## src/rtl/sm_msg_scheduler.sv

```systemverilog
// sm_msg_scheduler: buffers message-event requests in a small FIFO and hands
// them one at a time to the XBee UART transmitter. Enforces a quiet gap between
// messages and a watchdog on each send. Reports drops, malformed requests and
// aborted sends.
module sm_msg_scheduler #(
  parameter int DEPTH          = 4,
  parameter int GAP_CYCLES     = 5000,
  parameter int TIMEOUT_CYCLES = 131072
) (
  input  logic                   clk_50M,
  input  logic                   rst,
  input  logic                   evt_valid,
  input  logic [1:0]             evt_msg_type,
  input  logic [1:0]             evt_field,
  input  logic [1:0]             evt_node_si,
  input  logic [1:0]             evt_color,
  output logic                   evt_ready,
  input  logic                   tx_complete,
  output logic                   tx_start,
  output logic [1:0]             msg_type,
  output logic [1:0]             field,
  output logic [1:0]             node_si,
  output logic [1:0]             color,
  output logic                   busy,
  output logic [$clog2(DEPTH):0] fifo_count,
  output logic                   overflow,
  output logic                   invalid,
  output logic                   timeout_err,
  output logic [7:0]             sent_count
);

  localparam int AW = $clog2(DEPTH);
  localparam int CW = AW + 1;
  localparam int TW = $clog2(TIMEOUT_CYCLES + 1);
  localparam int GW = $clog2(GAP_CYCLES + 1);

  localparam logic [CW-1:0] DEPTH_C      = CW'(DEPTH);
  localparam logic [TW-1:0] TIMEOUT_LAST = TW'(TIMEOUT_CYCLES - 1);
  localparam logic [GW-1:0] GAP_LAST     = GW'(GAP_CYCLES - 1);

  typedef enum logic [1:0] {
    S_IDLE = 2'd0,
    S_SEND = 2'd1,
    S_GAP  = 2'd2
  } state_t;

  state_t          state_q, state_d;
  logic [7:0]      mem_q [DEPTH];
  logic [7:0]      mem_d [DEPTH];
  logic [AW-1:0]   wr_ptr_q, wr_ptr_d;
  logic [AW-1:0]   rd_ptr_q, rd_ptr_d;
  logic [CW-1:0]   count_q, count_d;
  logic [7:0]      entry_q, entry_d;
  logic            tx_start_q, tx_start_d;
  logic            busy_q, busy_d;
  logic            overflow_q, overflow_d;
  logic            invalid_q, invalid_d;
  logic            timeout_q, timeout_d;
  logic [7:0]      sent_q, sent_d;
  logic [TW-1:0]   timer_q, timer_d;
  logic [GW-1:0]   gap_q, gap_d;

  logic            well_formed;
  logic            pop;
  logic            push;
  logic            ready;
  logic [7:0]      new_entry;

  // Request qualification: a pop frees a slot in the same cycle, so a full FIFO still accepts then
  always_comb begin
    well_formed = (evt_msg_type != 2'd0) && (evt_node_si != 2'd0) && (evt_color != 2'd0);
    pop         = (state_q == S_IDLE) && (count_q != '0);
    ready       = (count_q < DEPTH_C) || pop;
    push        = evt_valid && well_formed && ready;
    new_entry   = {evt_msg_type, evt_field, evt_node_si, evt_color};
  end

  // FIFO storage, pointers, occupancy and the two request-side sticky flags
  always_comb begin
    mem_d      = mem_q;
    wr_ptr_d   = wr_ptr_q;
    rd_ptr_d   = rd_ptr_q;
    count_d    = count_q;
    overflow_d = overflow_q;
    invalid_d  = invalid_q;
    if (evt_valid && !well_formed) begin
      invalid_d = 1'b1;
    end else if (evt_valid && !ready) begin
      overflow_d = 1'b1;
    end
    if (push) begin
      mem_d[wr_ptr_q] = new_entry;
      wr_ptr_d        = wr_ptr_q + AW'(1);
    end
    if (pop) begin
      rd_ptr_d = rd_ptr_q + AW'(1);
    end
    case ({push, pop})
      2'b10:   count_d = count_q + CW'(1);
      2'b01:   count_d = count_q - CW'(1);
      default: count_d = count_q;
    endcase
  end

  // Sequencer: pop into the field registers, hold tx_start until done or watchdog, then a quiet gap
  always_comb begin
    state_d   = state_q;
    entry_d   = entry_q;
    timer_d   = timer_q;
    gap_d     = gap_q;
    sent_d    = sent_q;
    timeout_d = timeout_q;
    case (state_q)
      S_IDLE: begin
        if (pop) begin
          entry_d = mem_q[rd_ptr_q];
          timer_d = '0;
          state_d = S_SEND;
        end
      end
      S_SEND: begin
        if ((timer_q != '0) && tx_complete) begin
          sent_d  = sent_q + 8'd1;
          gap_d   = '0;
          state_d = S_GAP;
        end else if (timer_q == TIMEOUT_LAST) begin
          timeout_d = 1'b1;
          gap_d     = '0;
          state_d   = S_GAP;
        end else begin
          timer_d = timer_q + TW'(1);
        end
      end
      S_GAP: begin
        if (gap_q == GAP_LAST) begin
          state_d = S_IDLE;
        end else begin
          gap_d = gap_q + GW'(1);
        end
      end
      default: state_d = S_IDLE;
    endcase
    tx_start_d = (state_d == S_SEND);
    busy_d     = (state_d != S_IDLE);
  end

  // All state registers, cleared together by synchronous reset
  always_ff @(posedge clk_50M) begin
    if (rst) begin
      state_q    <= S_IDLE;
      mem_q      <= '{default: '0};
      wr_ptr_q   <= '0;
      rd_ptr_q   <= '0;
      count_q    <= '0;
      entry_q    <= '0;
      tx_start_q <= 1'b0;
      busy_q     <= 1'b0;
      overflow_q <= 1'b0;
      invalid_q  <= 1'b0;
      timeout_q  <= 1'b0;
      sent_q     <= '0;
      timer_q    <= '0;
      gap_q      <= '0;
    end else begin
      state_q    <= state_d;
      mem_q      <= mem_d;
      wr_ptr_q   <= wr_ptr_d;
      rd_ptr_q   <= rd_ptr_d;
      count_q    <= count_d;
      entry_q    <= entry_d;
      tx_start_q <= tx_start_d;
      busy_q     <= busy_d;
      overflow_q <= overflow_d;
      invalid_q  <= invalid_d;
      timeout_q  <= timeout_d;
      sent_q     <= sent_d;
      timer_q    <= timer_d;
      gap_q      <= gap_d;
    end
  end

  assign evt_ready   = ready;
  assign tx_start    = tx_start_q;
  assign msg_type    = entry_q[7:6];
  assign field       = entry_q[5:4];
  assign node_si     = entry_q[3:2];
  assign color       = entry_q[1:0];
  assign busy        = busy_q;
  assign fifo_count  = count_q;
  assign overflow    = overflow_q;
  assign invalid     = invalid_q;
  assign timeout_err = timeout_q;
  assign sent_count  = sent_q;

endmodule

```

## config.mk

```make
export PLATFORM = ihp-sg13g2
export DESIGN_NAME = sm_msg_scheduler
export DESIGN_NICKNAME = d
export VERILOG_FILES = /design/src/rtl/sm_msg_scheduler.sv
export SDC_FILE = /design/constraint.sdc
export NUM_CORES = 1
export LEC_CHECK = 0
export BUFFER_PORTS_ARGS = -buffer_cell sg13g2_buf_2
export CELL_PAD_IN_SITES_DETAIL_PLACEMENT = 0
export CELL_PAD_IN_SITES_GLOBAL_PLACEMENT = 1
export CORE_ASPECT_RATIO = 1.2
export CORE_MARGIN = 20
export CORE_UTILIZATION = 48
export DETAILED_ROUTE_END_ITERATION = 12
export PLACE_DENSITY_LB_ADDON = 0.1
export SETUP_SLACK_MARGIN = 0.4
export SLEW_MARGIN = 30
export SYNTH_ARGS = -nofsm -noshare
export SYNTH_HDL_FRONTEND = slang
export SYNTH_SLANG_ARGS = --single-unit
```

## constraint.sdc

```tcl
create_clock -name clk_50M -period 1.7 [get_ports clk_50M]
set_input_delay 0.17 -clock clk_50M [delete_from_list [all_inputs] [get_ports clk_50M]]
set_output_delay 0.17 -clock clk_50M [all_outputs]
set_load 0.01 [all_outputs]
```

==> impl_metrics.csv, run 1 <==
group,metric,value,unit
worst_setup_path,crit_path_cell_trace,"buf_1, nor4_2, and3_1, a21o_2, and2_2, buf_8, nand4_1, a21oi_1",
status,status,"finished, violations left",
sta,holdWs,0.0723,ns
yosys,yosys_register_bits,92,
worst_setup_path,critPathLaunchType,"register",
pwr,total_power,6.22,mW
sta,fmax,769,MHz
yosys,ys.flop_type,"dfrbpq_1",
worst_setup_path,r2r_start,"timer_q[1]",
detailed_routing,drt_first_iter_violations,221,
clock_network,clkTransAtPathRegs,0.03,ns
finish,drive_gt1_share,16.7,%
global_route,grt_pass1_vias,4171,
detailed_routing,wl_per_cell,22.2,µm
worst_setup_path,required,1.86,ns
clock_network,cts_tree,"built",
floorplan,die_w,164,µm
yosys,netlist_instances,545,
clock_network,numCtsBuffers,17,
yosys,yosysWarnings,1,
flow_run,cap_violations,0,
clock_network,cts_max_level,4,
floorplan,row_count,38,
finish,n_antenna_cell,0,
pwr,peakVddDrop,6.10,mV
yosys,syn_area_per_cell,16.3,µm²
global_route,grt_overflow,0,
worst_setup_path,r2r.worst_path.cells,8,
clock_network,root_buffer,"buf_8",
detailed_routing,drcViolationCount,0,
worst_setup_path,cp_max_fo,8,
floorplan,nWellTaps,0,
detailed_routing,vias,4336,
worst_setup_path,path_class,"reg -> reg",
global_route,grt_pass1_wl,26.4,mm
floorplan,pin_count,37,
status,violations,"fanout limit",
worst_setup_path,crit_family,"simple AND/OR/NAND/NOR gates",
detailed_routing,vias_per_cell,5.74,
hold_path,worstHoldEndpoint,"mem_q[28]",
global_route,grt_usage,7.26,%
placed_design,dp_hpwl,12.0,mm
floorplan,die-area,31100,µm²
detailed_routing,detail-route-antenna-nets,0,
floorplan,initial_core_util,50.0,%
floorplan,die_h,189,µm
worst_setup_path,cpPeakStageDelay,0.21,ns
placed_design,io_buffers,36,
yosys,syn_area,8900,µm²
finish,post-route-util,63.3,%
hold_path,hold_class,"in -> reg",
floorplan,core_area,17800,µm²
yosys,ys_seq_area_share,50.7,%
hold_path,min_from,"evt_field[0]",
worst_setup_path,critPathSlowestCell,"dfrbpq_2",
clock_network,clock_sinks,92,
sta,layout_min_cycle_time,1.30,ns
clock_network,clk_latency,0.29,ns
placed_design,placedCellCount,674,
yosys,yosys-top-cells-area,"dfrbpq_1, nand2_1, a21oi_1",
sta,fin_crit_sh,76.5,%
finish,n_fill_cell,920,
worst_setup_path,cp.arrival,1.46,ns
worst_setup_path,crit_path_end_kind,"register",
sta,fin_skew,0.00525,ns
yosys,yosysTopAreaCellShare,50.7,%
finish,final_cells,755,
worst_setup_path,path_buf_inv,2,
finish,final_common_cell,"nand2_1",
hold_path,min_path_cells,3,
sta,relSlewSlack,88.2,%
sta,hold_viol,0,
sta,setup_tns,0,ns
sta,rsz0062_at_grt,"true",
sta,final-setup-viol-count,0,
pwr,leakagePower,468,nW
placed_design,place_congestion,0.487,
finish,mostFrequentLayoutCells,"nand2_1, tiehi, buf_1",
sta,maxSlewViolCount,0,
yosys,synth_area_leader_cell,"dfrbpq_1",
global_route,grt_max_degree,17,
finish,finalNetCount,765,
detailed_routing,drt_pass1_iterations,4,
clock_network,clockBufferDepth,2,
sta,tightest_slew,0.297,ns
sta,drv_fanout,1,
finish,areaGrowthSynthToFinish,26.6,%
worst_setup_path,rrSetupSlack,0.40,ns
detailed_routing,totalWireLength,16.8,mm
global_route,antenna_found_initial,0,
pwr,pwr_density_cell,552,nW/µm²
worst_setup_path,r2r_end,"timer_q[12]",
yosys,yosysUniqueCellTypes,36,
==> power breakdown <==
group / switching, mW / total [mW] / internal, mW
clock: 0.660 / 2.07 / 1.41
sequential: 0.0626 / 3.11 / 3.05
combinational: 0.535 / 1.03 / 0.495
==> synth_stat cells (4+ instances only) <==
library cell	instances
buf_8	4
nand2_1	103
nor2b_1	10
and3_1	10
or2_1	5
a221oi_1	4
nand4_1	14
nand3_1	15
inv_1	19
xor2_1	8
nor3_1	19
a21oi_1	76
dfrbpq_1	92
a22oi_1	4
nand2b_1	11
nor4_1	8
nor2_1	39
and2_1	11
o21ai_1	24
nand3b_1	6
mux4_1	8
buf_1	26
==> routing by layer <==
metal	wire length, µm	track usage, %
Metal2	9480	19.3
Metal3	6680	10.6
Metal4	608	0.0429
Metal5	0	0
==> per-stage QoR <==
step           setup WS [ns]  cell area (µm²)
2_1_floorplan          0.353             9570
3_3_place_gp           0.173             9780
3_5_place_dp           0.144             9780
4_1_cts                0.379            10800
5_1_grt                0.312            11300
6_report               0.400            11300
==> logic make-up (layout without fill, tap and decap cells) <==
logic type / count (synthesis) / count (layout) / share of synthesized area, %
simple gates: 261 / 261 / 25.5
compound gates: 113 / 113 / 12.1
flops: 92 / 92 / 50.7
buf+inv: 55 / 174 / 5.55
mux: 12 / 12 / 4.26
xor+xnor: 11 / 11 / 1.79
other cells: 1 / 92 / 0.0816
==> worst max-delay path by stage <==
stage / start / to / slack [ns] / depth (start not counted)
floorplan: timer_q[0] / timer_q[5] / 0.35 / 9
global placement: timer_q[12] / timer_q[14] / 0.17 / 7
detailed placement: timer_q[12] / timer_q[12] / 0.14 / 7
CTS: gap_q[0] / gap_q[5] / 0.38 / 8
global route: timer_q[1] / timer_q[7] / 0.31 / 8
finish: timer_q[1] / timer_q[12] / 0.40 / 8
==> flip-flops by register name (all words and copies together), names as in the netlist <==
register / cells
mem_q: 32
fifo_count: 3
wr_ptr_q: 2
rd_ptr_q: 2
timer_q: 18
invalid: 1
overflow: 1
timeout_err: 1
entry_q: 8
state_q: 1
tx_start: 1
sent_count: 8
gap_q: 13
busy: 1
==> tightest hold or removal path, delay by kind of cell <==
kind	cells	cell delay [ns]
simple gates	1	0.04
buf+inv	1	0.07
compound gates	1	0.05
==> layout make-up <==
type,count,area [µm²],area share (%)
Clock buffer,17,749,6.65
Clock inverter,4,21.8,0.193
Inverter,19,103,0.918
Multi-Input combinational cell,397,4000,35.6
Sequential cell,92,4540,40.3
Tie cell,92,668,5.93
Timing Repair Buffer,134,1170,10.4
==> timing repair <==
action,in CTS,in global routing
endpoints found under the hold margin,0,0
gates resized for setup,31,33
setup buffers,22,38
cloned,0,0
hold buffers,0,0
endpoints found under the setup margin,60,69
pin swaps,10,29
(Power assumes the default switching activity.)
==> inputs of run 2 (changes only) <==
clock period = 1.2 ns   (was 1.7 ns; I/O delays follow)
==> run 2 against run 1 <==
  * The flow finishes with violations (fanout limit, setup timing)
  * Combinational power up 110%
  * Routed wire length increased by 7.7%
  * Fmax fell by 0.37%
  * Sequential power rose by 41%
  * Clock power up 48%
  * Core utilization up 8.4 points
  * Clock-buffer cell count grew 11
  * Register-to-register slack worse by 0.50 ns
  * Largest cell class is now multi-input gates
==> impl_metrics.csv, run 2 (synthesis gave the netlist of run 1 again) <==
group,metric,value,unit
detailed_routing,vias_per_cell,5.50,
sta,holdWs,0.0265,ns
worst_setup_path,setup.worst_path.start,"timer_q[15]",
worst_setup_path,crit_path_end_kind,"register",
floorplan,core_area,17800,µm²
pwr,peakVddDrop,11.4,mV
clock_network,clockBufferDepth,2,
finish,top_register,"mem_q",
worst_setup_path,cp_max_fo,5,
global_route,grt_pass1_wl,28.6,mm
floorplan,die_h,189,µm
finish,final_common_cell,"buf_1",
detailed_routing,drcViolationCount,0,
sta,final-setup-viol-count,25,
worst_setup_path,r2r_start,"timer_q[15]",
finish,finalNetCount,813,
worst_setup_path,critPathLaunchType,"register",
clock_network,numCtsBuffers,17,
global_route,antenna_found_initial,0,
worst_setup_path,cp.arrival,1.47,ns
clock_network,cts_max_level,4,
finish,drive_gt1_share,33.9,%
flow_run,cap_violations,0,
finish,mostFrequentLayoutCells,"buf_1, tiehi, dfrbpq_1",
global_route,grt_max_degree,17,
sta,setup_ws,-0.105,ns
sta,rsz0062_at_grt,"true",
placed_design,place_congestion,0.495,
status,violations,"fanout limit, setup timing",
pwr,pwr_density_cell,755,nW/µm²
sta,tightest_slew,0.256,ns
detailed_routing,vias,4473,
clock_network,clk_latency,0.30,ns
floorplan,pin_count,37,
floorplan,die_w,164,µm
global_route,grt_pass1_vias,4530,
detailed_routing,totalWireLength,18.1,mm
clock_network,clkTransAtPathRegs,0.03,ns
sta,fmax,766,MHz
detailed_routing,drt_first_iter_violations,195,
floorplan,die-area,31100,µm²
sta,maxSlewViolCount,0,
floorplan,initial_core_util,50.0,%
status,status,"finished, violations left",
worst_setup_path,path_class,"reg -> reg",
floorplan,nWellTaps,0,
global_route,grt_usage,8.05,%
finish,n_antenna_cell,0,
worst_setup_path,rrSetupSlack,-0.10,ns
finish,reg_top3,"mem_q (32), timer_q (18), gap_q (13)",
clock_network,clock_sinks,92,
placed_design,io_buffers,36,
clock_network,cts_tree,"built",
global_route,grt_overflow,0,
finish,post-route-util,71.7,%
hold_path,min_from,"evt_valid",
sta,hold_viol,0,
clock_network,root_buffer,"buf_8",
clock_network,hold_buffers,0,
sta,fin_skew,0.00625,ns
floorplan,row_count,38,
worst_setup_path,required,1.36,ns
finish,largest_reg_flops,32,
placed_design,dp_hpwl,13.0,mm
sta,relSlewSlack,89.8,%
sta,layout_min_cycle_time,1.30,ns
hold_path,hold_class,"in -> reg",
detailed_routing,detail-route-antenna-nets,0,
pwr,leakagePower,408,nW
sta,drv_fanout,1,
sta,fin_crit_sh,109,%
detailed_routing,drt_pass1_iterations,4,
finish,areaGrowthSynthToFinish,43.3,%
detailed_routing,wl_per_cell,22.2,µm
## run 2: critical path: stages, from the launching register on
cell and delay [ns]:
dfrbpq_2 0.19, buf_1 0.09, nand4_1 0.13, nor4_2 0.21
nand2_2 0.11, a21oi_2 0.16, buf_8 0.12, o21ai_1 0.07
a21oi_1 0.08
## run 2: path summary, 6_finish.rpt
check           endpoint  cells after the start
max           timer_q[4]                      8
min              invalid                      3
max reg2reg   timer_q[4]                      8
min reg2reg  timeout_err                      2
## run 2: what timing repair did
action                                  4_1_cts  5_1_grt
setup buffers                                21       12
pin swaps                                    27       49
endpoints found under the setup margin       93       94
gates cloned                                  0        0
resized for setup                            87       71
## run 2: routing by layer
metal	GRT usage [%]	up-vias	wire length, µm
Metal1	-	2384	-
Metal2	21.5	2002	10700
Metal3	11.5	81	6950
Metal4	0.129	6	367
Metal5	0	-	15
## run 2: area by class of cell
type	count	area (µm²)
fillers	795	5040
multi-input cells	397	4570
flip-flops and latches	92	4540
repair buffers	182	2010
clock buffers	28	829
tie cells	92	668
inverters	19	105
clock inverters	4	21.8
## run 2: power by group
group | internal [mW] | switching, mW
combinational | 1.21 | 0.961
clock | 2.11 | 0.957
sequential | 4.32 | 0.0717
total | 7.63 | 1.99
## run 2: stage by stage
stage | power, mW | std cells | worst slack [ns] | cell area, µm² | setup TNS (ns)
after global routing | 9.97 | 814 | -0.188 | 12700 | -4.11
after detailed placement | 5.81 | 749 | -0.149 | 10700 | -2.08
after floorplan | 5.49 | 636 | -0.153 | 9930 | -2.11
final | 9.62 | 814 | -0.105 | 12700 | -1.49
after CTS | 9.36 | 802 | -0.0942 | 12300 | -1.57
after global placement | 5.80 | 749 | -0.107 | 10700 | -1.41
==> inputs of run 3 (changes only) <==
CORE_UTILIZATION = 49   (was 48)
CTS_BUF_LIST = sg13g2_buf_4 sg13g2_buf_8   (was not set)
==> run 3 against run 2 <==
  * The flow still finishes with violations (fanout limit, setup timing)
  * First-iteration DRC count shrank 11%
  * Setup slack lost 0.011 ns
  * Worst hold slack better by 0.051 ns
  * Sequential power about the same
  * Combinational power grew 3%
  * Final area is 1.6% lower
  * Routed wire length up 2.2%
==> impl_metrics.csv, run 3 (synthesis gave the netlist of run 1 again) <==
group,metric,value,unit
placed_design,dp_hpwl,13.2,mm
global_route,grt_pass1_wl,28.9,mm
worst_setup_path,path_buf_inv,1,
sta,relSlewSlack,89.3,%
pwr,total_power,8.50,mW
global_route,antenna_found_initial,0,
worst_setup_path,required,1.31,ns
global_route,grt_max_degree,17,
worst_setup_path,crit_path_cell_trace,"nand4_1, nor4_2, nand2_2, a21oi_2, buf_2, o21ai_1, a21oi_1",
sta,fin_skew,0.00551,ns
sta,final-setup-viol-count,32,
clock_network,clk_latency,0.23,ns
clock_network,clock_sinks,92,
floorplan,die-area,30600,µm²
flow_run,cap_violations,0,
sta,maxSlewViolCount,0,
finish,top_register,"mem_q",
detailed_routing,detail-route-antenna-nets,0,
floorplan,die_w,163,µm
sta,drv_fanout,1,
worst_setup_path,critPathSlowestCell,"nor4_2",
floorplan,nWellTaps,0,
worst_setup_path,crit_family,"simple AND/OR/NAND/NOR gates",
finish,drive_gt1_share,35.4,%
floorplan,die_h,188,µm
placed_design,io_buffers,36,
sta,rsz0062_at_grt,"true",
clock_network,cts_max_level,4,
finish,post-route-util,71.4,%
finish,mostFrequentLayoutCells,"buf_1, tiehi, dfrbpq_1",
detailed_routing,vias,4587,
worst_setup_path,cpPeakStageDelay,0.25,ns
clock_network,cts_tree,"built",
clock_network,hold_buffers,0,
sta,tightest_slew,0.268,ns
finish,reg_top3,"mem_q (32), timer_q (18), gap_q (13)",
detailed_routing,wl_metal3,6.94,mm
floorplan,row_count,38,
global_route,grt_overflow,0,
status,violations,"fanout limit, setup timing",
clock_network,clockBufferDepth,2,
worst_setup_path,path_class,"reg -> reg",
status,status,"finished, violations left",
floorplan,pin_count,37,
worst_setup_path,cp_max_fo,4,
worst_setup_path,cp.arrival,1.42,ns
detailed_routing,wl_metal2,10.8,mm
finish,n_antenna_cell,0,
finish,final_common_cell,"buf_1",
global_route,grt_usage,8.16,%
detailed_routing,drt_first_iter_violations,173,
pwr,leakagePower,390,nW
worst_setup_path,crit_path_end_kind,"register",
detailed_routing,vias_per_cell,5.57,
pwr,pwr_density_cell,677,nW/µm²
floorplan,initial_core_util,50.6,%
finish,areaGrowthSynthToFinish,41.0,%
sta,setup_ws,-0.116,ns
clock_network,numCtsBuffers,17,
sta,hold_viol,0,
hold_path,hold_class,"in -> reg",
clock_network,root_buffer,"buf_8",
sta,layout_min_cycle_time,1.32,ns
floorplan,core_area,17600,µm²
clock_network,clkTransAtPathRegs,0.03,ns
pwr,peakVddDrop,14.7,mV
detailed_routing,wl_per_cell,22.4,µm
detailed_routing,totalWireLength,18.5,mm
detailed_routing,route.metal4.wl,659,µm
detailed_routing,drcViolationCount,0,
global_route,grt_pass1_vias,4513,
sta,fin_crit_sh,110,%
worst_setup_path,critPathLaunchType,"register",
finish,largest_reg_flops,32,
finish,finalNetCount,823,
detailed_routing,drt_pass1_iterations,4,
sta,fmax,760,MHz
placed_design,place_congestion,0.496,
-- run 3: changes by cell type in the layout (fill, tap and decap cells not counted), moves of 2 or more --
cell,change
and2_2,+3
buf_8,+17
and2_1,-3
nand2_1,-14
buf_16,-15
buf_2,-2
inv_1,+11
nand2_2,+14
-- run 3: layer usage --
metal | part of all wire, % | vias to the layer above | global-route usage [%]
Metal5 | 0.17 | - | 0
Metal4 | 3.6 | 2 | 0.117
Metal2 | 59 | 2041 | 22.4
Metal1 | - | 2421 | -
Metal3 | 38 | 123 | 11.3
-- run 3: power by group --
part           switching, mW  internal (mW)  total [mW]
clock                  0.831           1.07        1.90
sequential            0.0579           4.31        4.37
combinational          0.996           1.23        2.23
total                   1.89           6.61        8.50
-- run 3: path summary, 6_finish.rpt --
path | endpoint | from | depth (start not counted) | slack (ns)
hold reg to reg | overflow | overflow | 2 | 0.28
hold / removal | entry_q[1] | rst | 2 | 0.08
setup reg to reg | timer_q[12] | timer_q[5] | 7 | -0.12
setup / recovery | timer_q[12] | timer_q[5] | 7 | -0.12
-- run 3: worst reg2reg max path: cells and delay by family, from the launching register on --
family / cells / stage delay (ns)
AND/OR/NAND/NOR: 3 / 0.55
flip-flops: 1 / 0.20
buffers and inverters: 1 / 0.14
AO/OA/AOI/OAI: 3 / 0.29
-- run 3: what timing repair did --
item	CTS	global route
pin swaps	38	51
setup buffers	17	20
resized for setup	112	60
endpoints found under the setup margin	91	94
-- run 3: stage by stage --
| step | cells | area (µm²) | setup TNS, ns | setup slack, ns | hold WS, ns |
|---|---|---|---|---|---|
| after detailed placement | 755 | 10800 | -1.79 | -0.143 | 0.281 |
| after CTS | 804 | 12100 | -0.720 | -0.0644 | 0.0618 |
| after global routing | 824 | 12500 | -5.51 | -0.210 | 0.0627 |
| after global placement | 754 | 10800 | -0.713 | -0.0813 | 0.271 |
| after floorplan | 636 | 9930 | -2.11 | -0.153 | 0.223 |
| final | 824 | 12500 | -2.12 | -0.116 | 0.0777 |
-- run 3: area by class of cell --
cell class,count,area [µm²]
clock buffer,17,401
multi-input combinational,397,4620
timing repair buffer,192,2130
inverter,19,105
tie,92,668
clock inverter,15,81.6
fill,841,5040
sequential,92,4540
